==> src/rtl/pci_pkg.sv <==
// Shared types and defaults for the PCI segment arbiter.
package pci_pkg;

   typedef enum logic [1:0] {
      PARK  = 2'd0,
      GRANT = 2'd1,
      BUSY  = 2'd2,
      DEAD  = 2'd3
   } arb_state_t;

   localparam int unsigned PCI_TIMEOUT_DEF = 16;

endpackage

==> src/rtl/pci_arbiter_rr_picker.sv <==
// Combinational round-robin search: first unmasked requester above 'last', wrapping.
module rr_picker #(
   parameter int unsigned N  = 4,
   parameter int unsigned IW = $clog2(N)
) (
   input  logic [N-1:0]  req,
   input  logic [IW-1:0] last,
   input  logic [N-1:0]  mask,
   output logic [IW-1:0] grant_idx,
   output logic          any
);

   always_comb begin
      grant_idx = '0;
      any       = 1'b0;
      for (int unsigned k = 1; k <= N; k++) begin
         logic [IW-1:0] c;
         c = IW'((32'(last) + k) % N);
         if (!any && req[c] && !mask[c]) begin
            any       = 1'b1;
            grant_idx = c;
         end
      end
   end

endmodule

==> src/rtl/pci_arbiter.sv <==
// Central PCI REQ#/GNT# arbiter: round-robin, hidden arbitration, parking,
// one-clock handover gap and revocation of grants that never start.
module pci_arbiter
   import pci_pkg::*;
#(
   parameter int unsigned N       = 4,
   parameter int unsigned TIMEOUT = PCI_TIMEOUT_DEF,
   parameter bit          PARK_EN = 1'b1,
   parameter int unsigned PARK_ID = 0
) (
   input  logic                 CLK,
   input  logic                 RST,
   input  logic [N-1:0]         REQ_N,
   input  logic                 FRAME,
   input  logic                 IRDY,
   output logic [N-1:0]         GNT_N,
   output logic [$clog2(N)-1:0] OWNER,
   output logic                 TIMEOUT_ERR
);

   localparam int unsigned IW = $clog2(N);
   localparam int unsigned CW = $clog2(TIMEOUT + 1);

   arb_state_t    state_q, state_d;
   logic [N-1:0]  gnt_n_q, gnt_n_d;
   logic [IW-1:0] owner_q, owner_d;
   logic          tmo_err_q, tmo_err_d;
   logic [CW-1:0] cnt_q, cnt_d;
   logic          idle_q, idle_d;
   logic [N-1:0]  skip_q, skip_d;

   logic [N-1:0]  req;
   logic [N-1:0]  owner_oh;
   logic [IW-1:0] win_idx;
   logic          win_any;
   logic          start;
   logic [CW-1:0] cnt_inc;
   logic          tmo;

   assign req      = ~REQ_N;
   assign owner_oh = N'(1) << owner_q;
   assign start    = !FRAME && idle_q;
   assign cnt_inc  = cnt_q + CW'(idle_q);
   assign tmo      = (cnt_inc == CW'(TIMEOUT));

   rr_picker #(.N(N), .IW(IW)) u_picker (
      .req       (req),
      .last      (owner_q),
      .mask      (skip_q),
      .grant_idx (win_idx),
      .any       (win_any)
   );

   // Next state; the grant vector is derived from where the FSM is going.
   always_comb begin
      state_d   = state_q;
      owner_d   = owner_q;
      cnt_d     = cnt_q;
      tmo_err_d = 1'b0;
      skip_d    = skip_q;
      idle_d    = FRAME && IRDY;
      gnt_n_d   = '1;

      case (state_q)
         PARK: begin
            if (win_any) begin
               if (!PARK_EN || (win_idx == IW'(PARK_ID))) begin
                  state_d = GRANT;
                  owner_d = win_idx;
                  cnt_d   = '0;
               end else begin
                  state_d = DEAD;
               end
            end
         end
         GRANT: begin
            if (tmo) begin
               state_d   = DEAD;
               tmo_err_d = 1'b1;
               skip_d    = owner_oh;
            end else if (start) begin
               state_d = BUSY;
            end else if (!req[owner_q]) begin
               state_d = DEAD;
            end else begin
               cnt_d = cnt_inc;
            end
         end
         BUSY: begin
            if ((req & ~owner_oh) != '0) begin
               state_d = DEAD;
            end else if (FRAME && IRDY) begin
               state_d = GRANT;
               cnt_d   = '0;
            end
         end
         DEAD: begin
            skip_d = '0;
            if (win_any) begin
               state_d = GRANT;
               owner_d = win_idx;
               cnt_d   = '0;
            end else begin
               state_d = PARK;
            end
         end
         default: state_d = PARK;
      endcase

      case (state_d)
         GRANT, BUSY: gnt_n_d = ~(N'(1) << owner_d);
         PARK:        gnt_n_d = PARK_EN ? ~(N'(1) << PARK_ID) : '1;
         default:     gnt_n_d = '1;
      endcase
   end

   always_ff @(posedge CLK or posedge RST) begin
      if (RST) begin
         state_q   <= PARK;
         gnt_n_q   <= '1;
         owner_q   <= IW'(PARK_ID);
         tmo_err_q <= 1'b0;
         cnt_q     <= '0;
         idle_q    <= 1'b1;
         skip_q    <= '0;
      end else begin
         state_q   <= state_d;
         gnt_n_q   <= gnt_n_d;
         owner_q   <= owner_d;
         tmo_err_q <= tmo_err_d;
         cnt_q     <= cnt_d;
         idle_q    <= idle_d;
         skip_q    <= skip_d;
      end
   end

   assign GNT_N       = gnt_n_q;
   assign OWNER       = owner_q;
   assign TIMEOUT_ERR = tmo_err_q;

endmodule

==> config.mk <==
export PLATFORM = asap7
export DESIGN_NAME = pci_arbiter
export DESIGN_NICKNAME = d
export VERILOG_FILES = /design/src/rtl/pci_pkg.sv /design/src/rtl/pci_arbiter_rr_picker.sv /design/src/rtl/pci_arbiter.sv
export SDC_FILE = /design/constraint.sdc
export NUM_CORES = 1
export LEC_CHECK = 0
export ABC_AREA = 1
export BUFFER_PORTS_ARGS = -buffer_cell BUFx2_ASAP7_75t_R
export CAP_MARGIN = 20
export CORE_MARGIN = 1
export CORE_UTILIZATION = 60
export CORNER = TC
export DETAILED_ROUTE_END_ITERATION = 8
export GPL_TIMING_DRIVEN = 0
export PLACE_DENSITY = 0.81
export SYNTH_ARGS = -nofsm -noshare
export SYNTH_HDL_FRONTEND = slang
export SYNTH_SLANG_ARGS = --single-unit
==> constraint.sdc <==
# times in ps, capacitances in fF
create_clock -name CLK -period 420 [get_ports CLK]
set_clock_uncertainty 5 [all_clocks]
set_input_delay 42 -clock CLK [delete_from_list [all_inputs] [get_ports CLK]]
set_output_delay 42 -clock CLK [all_outputs]
set_load 1 [all_outputs]
==> run_results.csv, run 1 <==
group,metric,value,unit
status,status,"completed",
die,chipWidth,8.48,um
routing,wl_per_cell,1.33,um
critical_path,r2r_cells,15,
critical_path,reg2reg_slack,13,ps
critical_path,r2r_end,"cnt_q[4]",
critical_path,cp-start-kind,"flip-flop",
cells_and_area,final_cell_mix,"INVx1, NAND2x1, OAI21x1",
routing,detail-route-antenna-nets,0,
place,dp_hpwl,315,um
global_route,grt_max_degree,20,
routing,drt_iter0_markers,3,
clock_network,cts_tree,"built",
clock_network,cts_htree_levels,1,
timing,tightest_slew,175,ps
synthesis,synth_fa_ha_area_share,0,%
synthesis,synth.yosys.seq_area_share,28.6,%
routing,wl_m2,150,um
cells_and_area,layout_commonest_cell,"INVx1",
cells_and_area,post_route_cells_drive_above_1_share,23.3,%
cells_and_area,diodes,0,
power,p_seq_share,13.1,%
power,switchingPower,0.285,mW
clock_network,insertion_delay,46,ps
power,comb_power_share,81.9,%
min_path,hp-class,"in -> reg",
synthesis,synth_xor_area_share,4.51,%
routing,m4_length,24,um
timing,setup-tns-final,0,ps
power,power_density,17600,mW/mm^2
routing,route.m3.wl,204,um
power,ir_worst_vdd,4.56,mV
cells_and_area,final_core_util,72.9,%
timing,rsz0062_at_grt,"false",
routing,via_per_inst,5.88,
clock_network,clk_pin_slew,33,ps
timing,max_freq,2460,MHz
die,die_h,8.48,um
critical_path,crit_end,"cnt_q[4]",
cells_and_area,fin_nets,254,
critical_path,startpoint,"OWNER[0]",
timing,period_minus_slack,407,ps
timing,slew_headroom,45.3,%
timing,drv_slew,0,
routing,num_vias,1711,
synthesis,synth_area,25.2,um^2
power,clkPwrFrac,5.0,%
power,sw_frac_of_total,55.7,%
power,leakagePower,20.7,nW
cells_and_area,area_growth,15.4,%
cells_and_area,fillCellCount,235,
clock_network,clock_sinks,19,
timing,finalHoldViolCount,0,
global_route,grt-ovfl-total,0,
die,start_util,63.2,%
routing,route.detailed.drc,0,
synthesis,netlist_instances,204,
synthesis,synth_comb_area_leader,"simple AND/OR/NAND/NOR gates",
cells_and_area,regArea,7.20,um^2
place,gp_congestion,0.533,
die,pin_count,15,
global_route,grt_pass1_wl,658,um
synthesis,postSynthAreaPerCell,0.124,um^2
clock_network,clockRootBuffer,"BUFx2",
critical_path,path_max_fanout,10,
critical_path,reg2reg_from,"OWNER[0]",
synthesis,synth_compound_area_share,21.8,%
synthesis,synth-simple-area-share,32.4,%
place,portBuffers,14,
clock_network,numCtsBuffers,3,
routing,first_pass_iters,2,
cells_and_area,multiInputGateArea,14.8,um^2
global_route,globalRouteTotalUtil,7.18,%
synthesis,ys_types,31,
run,max-cap-violations,0,
critical_path,cp.required,443,ps
timing,min_period_over_period,96.8,%
power,internal_power,0.226,mW
die,rows,23,
synthesis,ys.warnings.count,1,
die,dieArea,72.0,um^2
die,core_area,39.9,um^2
critical_path,critPathArrivalTime,429,ps
clock_network,cts_buffer_depth,2,
routing,wirelength,387,um
synthesis,synth_seq_cells,19,
global_route,grt_pass1_vias,1594,
critical_path,crit_type,"reg -> reg",
timing,finalSetupViolations,0,
critical_path,end_kind,"flip-flop",
## area by class of cell
cell class,count,share of cell area (%)
Multi-Input combinational cell,137,51.0
Timing Repair Buffer,19,5.01
Sequential cell,19,24.7
Inverter,42,6.91
Buffer,5,3.91
Tie cell,19,2.86
Tap cell,46,4.61
Clock buffer,4,1.00
## power groups by stage
stage                     Sequential, mW  Combinational, mW  Clock, mW
after CTS                         0.0669              0.394     0.0262
after floorplan                   0.0673              0.358          0
final                             0.0670              0.418     0.0257
after detailed placement          0.0684              0.393          0
after global routing              0.0677              0.435     0.0276
after global placement            0.0682              0.390          0
## per-stage QoR
| step | hold WS [ps] | cell area [um^2] | std cells | total power [mW] | worst slack, ps |
|---|---|---|---|---|---|
| global placement | 63.6 | 28.4 | 282 | 0.458 | 14.2 |
| detailed placement | 63.9 | 28.4 | 282 | 0.461 | 11.6 |
| floorplan | 46.2 | 26.0 | 222 | 0.425 | 32.0 |
| finish | 7.41 | 29.1 | 291 | 0.511 | 13.4 |
| CTS | 7.84 | 28.7 | 286 | 0.487 | 8.11 |
| global route | 5.85 | 29.1 | 291 | 0.531 | 1.18 |
## critical path: stages, from the launching register on
cell and delay, ps:
DFFASRHQNx1 73, BUFx12f 28, BUFx12f 21, AOI21x1 19, INVx1 19, AOI21x1 20
NOR2x1 27, NOR2x2 18, NAND2x1 16, NOR2x1 18, NOR2x1 18, NOR2x1 18
INVx1 19, NAND3x2 35, NAND2x1 19, OAI21x1 11
## routing by layer
layer,up-vias,share of wire [%],track usage (%)
M1,697,-,-
M2,935,39,15.5
M3,69,53,15.8
M4,10,6.2,1.43
M5,0,1.8,2.00
M6,0,0,0
M7,-,0,0
## Yosys cell counts
library cell | number | area (um^2)
BUFx16f | 1 | 0.321
INVx3 | 1 | 0.0729
AND3x1 | 5 | 0.437
OR3x1 | 2 | 0.175
AO32x1 | 2 | 0.233
AOI21x1 | 15 | 1.75
BUFx12f | 2 | 0.525
DFFASRHQNx1 | 19 | 7.20
AO21x1 | 8 | 0.700
INVx8 | 1 | 0.146
OAI22x1 | 1 | 0.146
AND4x1 | 1 | 0.102
OR4x1 | 1 | 0.102
NOR2x1 | 19 | 1.66
TIEHIx1 | 1 | 0.0437
OA21x2 | 2 | 0.204
NAND2x1 | 32 | 2.80
XOR2x1 | 1 | 0.175
INVx2 | 3 | 0.175
XOR2x2 | 6 | 0.962
NOR2x2 | 2 | 0.292
NAND2x2 | 6 | 0.875
BUFx6f | 2 | 0.292
OAI21x1 | 20 | 2.33
AOI22x1 | 1 | 0.146
AND4x2 | 1 | 0.117
NOR3x1 | 1 | 0.160
AND2x2 | 6 | 0.525
NAND3x2 | 1 | 0.292
INVx1 | 37 | 1.62
NAND3x1 | 4 | 0.642
## registers in the layout (all words and copies together) (netlist names)
register	flops
GNT_N	4
OWNER	2
TIMEOUT_ERR	1
cnt_q	5
idle_q	1
skip_q	4
state_q	2
## kinds of logic after synthesis
group / count (synthesis)
XOR/XNOR: 7
AO/OA/AOI/OAI: 49
flip-flops: 19
AND/OR/NAND/NOR: 81
buffers and inverters: 47
other: 1
## how the worst min path moves through the flow
stage               from      to  slack [ps]  depth (start not counted)
floorplan           IRDY  idle_q          46                          1
global placement    IRDY  idle_q          64                          2
detailed placement  IRDY  idle_q          64                          2
CTS                 IRDY  idle_q           8                          2
global route        IRDY  idle_q           6                          2
finish              IRDY  idle_q           7                          2
## repair_timing
item,in CTS,in global routing
gates resized for setup,0,0
endpoints found under the setup margin,0,5
setup buffers,0,5
hold buffers,0,0
Power figures use the tool's default switching activity.
==> inputs of run 2 (changes only) <==
Settings changed: CORE_UTILIZATION 60 to 65, PLACE_DENSITY 0.81 to 0.87.
Clock period 420 ps to 470 ps, I/O delays scaled along.
==> run 2 against run 1 <==
Die area is 5.9% lower. Global-route usage rose by 0.40 points. Critical path type unchanged. Fmax shrank 1.1%. Cell area shrank 1.7%. Combinational power fell by 16%. Clock-buffer cell count stayed put. Total power shrank 15%. Critical endpoint is now cnt_q[1]. Worst setup slack better by 45 ps.
==> run_results.csv, run 2 (synthesis results as in run 1) <==
group,metric,value,unit
global_route,grt_pass1_wl,678,um
power,sw_frac_of_total,57.5,%
place,portBuffers,14,
place,gp_congestion,0.514,
power,ir_worst_vdd,3.77,mV
timing,finalHoldViolCount,0,
routing,detail-route-antenna-nets,0,
power,clkPwrFrac,5.2,%
critical_path,cp.required,492,ps
clock_network,cts_resized,0,
critical_path,crit_type,"reg -> reg",
power,comb_power_share,81.0,%
die,die_h,8.23,um
routing,route.detailed.drc,0,
clock_network,cts_tree,"built",
routing,wl_per_cell,1.37,um
clock_network,clockRootBuffer,"BUFx2",
die,pin_count,15,
critical_path,end_kind,"flip-flop",
cells_and_area,layout_commonest_cell,"INVx1",
global_route,grt_max_degree,20,
clock_network,cts_htree_levels,1,
place,placed_area,28.3,um^2
clock_network,cts_buffer_depth,2,
timing,rsz0062_at_grt,"false",
clock_network,hold_buffers,0,
die,dieArea,67.7,um^2
timing,setup-tns-final,0,ps
routing,via_per_inst,5.96,
die,core_area,36.6,um^2
die,chipWidth,8.23,um
clock_network,clock_sinks,19,
timing,slew_headroom,44.1,%
clock_network,clk_pin_slew,32,ps
global_route,globalRouteTotalUtil,7.58,%
global_route,grt_pass1_vias,1656,
place,dp_hpwl,325,um
routing,wirelength,388,um
cells_and_area,diodes,0,
cells_and_area,area_growth,13.4,%
critical_path,path_max_fanout,10,
cells_and_area,fin_nets,249,
run,max-cap-violations,0,
die,start_util,69.0,%
cells_and_area,largest_reg_flops,5,
cells_and_area,regMostFlops,"cnt_q",
cells_and_area,fillCellCount,200,
timing,drv_slew,0,
power,p_seq_share,13.8,%
critical_path,cp-start-kind,"flip-flop",
global_route,grt-ovfl-total,0,
power,leakagePower,20.2,nW
timing,min_period_over_period,87.5,%
clock_network,insertion_delay,45,ps
cells_and_area,final_cell_mix,"INVx1, NAND2x1, OAI21x1",
power,internal_power,0.184,mW
clock_network,numCtsBuffers,3,
timing,finalSetupViolations,0,
cells_and_area,final_area,28.6,um^2
timing,tightest_slew,179,ps
critical_path,critPathArrivalTime,433,ps
clock_network,cts_setup_buffers,0,
power,power_density,15200,mW/mm^2
timing,max_freq,2430,MHz
power,switchingPower,0.250,mW
routing,drt_iter0_markers,29,
status,status,"completed",
routing,first_pass_iters,2,
min_path,hp-class,"in -> reg",
die,rows,22,
cells_and_area,post_route_cells_drive_above_1_share,21.7,%
timing,period_minus_slack,411,ps
routing,num_vias,1693,
run 2: cell types whose count changed in the layout (fill, tap and decap cells not counted), sizes merged:
| cell | previous run | this run |
|---|---|---|
| BUF | 28 | 23 |
run 2: power groups by stage:
stage | clock (mW) | combinational, mW | sequential [mW]
2_1_floorplan | 0 | 0.320 | 0.0602
3_3_place_gp | 0 | 0.346 | 0.0611
3_5_place_dp | 0 | 0.352 | 0.0613
4_1_cts | 0.0233 | 0.353 | 0.0599
5_1_grt | 0.0245 | 0.368 | 0.0605
6_report | 0.0226 | 0.351 | 0.0599
run 2: layout make-up:
class	instances	area (um^2)	share of cell area (%)
clock buffers	4	0.292	1.02
plain buffers	5	1.14	3.98
inverters	42	2.01	7.03
well taps	44	1.28	4.49
flip-flops and latches	19	7.20	25.2
tie cells	19	0.831	2.91
multi-input cells	137	14.8	51.8
repair buffers	14	1.02	3.57
run 2: worst paths after layout:
check,from,to,slack (ps),depth (start not counted)
worst max-delay path,OWNER[0],cnt_q[1],59,15
max in group asynchronous,RST,GNT_N[1],349,2
worst min-delay path,IRDY,idle_q,14,2
worst max register to register,OWNER[0],cnt_q[1],59,15
min in group asynchronous,RST,state_q[1],35,2
worst min register to register,cnt_q[4],cnt_q[4],70,3
run 2: critical path: stages, from the launching register on:
cell and delay (ps):
DFFASRHQNx1 72, BUFx12f 27, BUFx12f 21, AOI21x1 19, INVx1 19, AOI21x1 21, NOR2x1 27, NOR2x2 17
NAND2x1 16, NOR2x1 17, NOR2x1 17, NOR2x1 18, INVx1 18, NAND3x2 41, NAND2x1 19, OAI21x1 11
run 2: layer usage:
metal / track usage (%) / up-vias / routed length, um
M3: 18.1 / 66 / 227
M2: 15.2 / 929 / 132
M1: - / 688 / -
M5: 1.35 / 0 / 5
M4: 1.54 / 10 / 23
M6: 0 / 0 / 0
M7: 0 / - / 0
run 2: through the flow:
step	hold slack (ps)	cells	worst slack [ps]	utilization (%)	power [mW]
6_report	13.6	284	58.8	78.2	0.434
5_1_grt	11.7	284	41.0	78.2	0.453
4_1_cts	13.8	284	60.2	78.2	0.436
3_5_place_dp	69.1	280	63.2	77.4	0.413
3_3_place_gp	68.9	280	69.3	77.4	0.407
2_1_floorplan	51.2	222	82.0	-	0.380
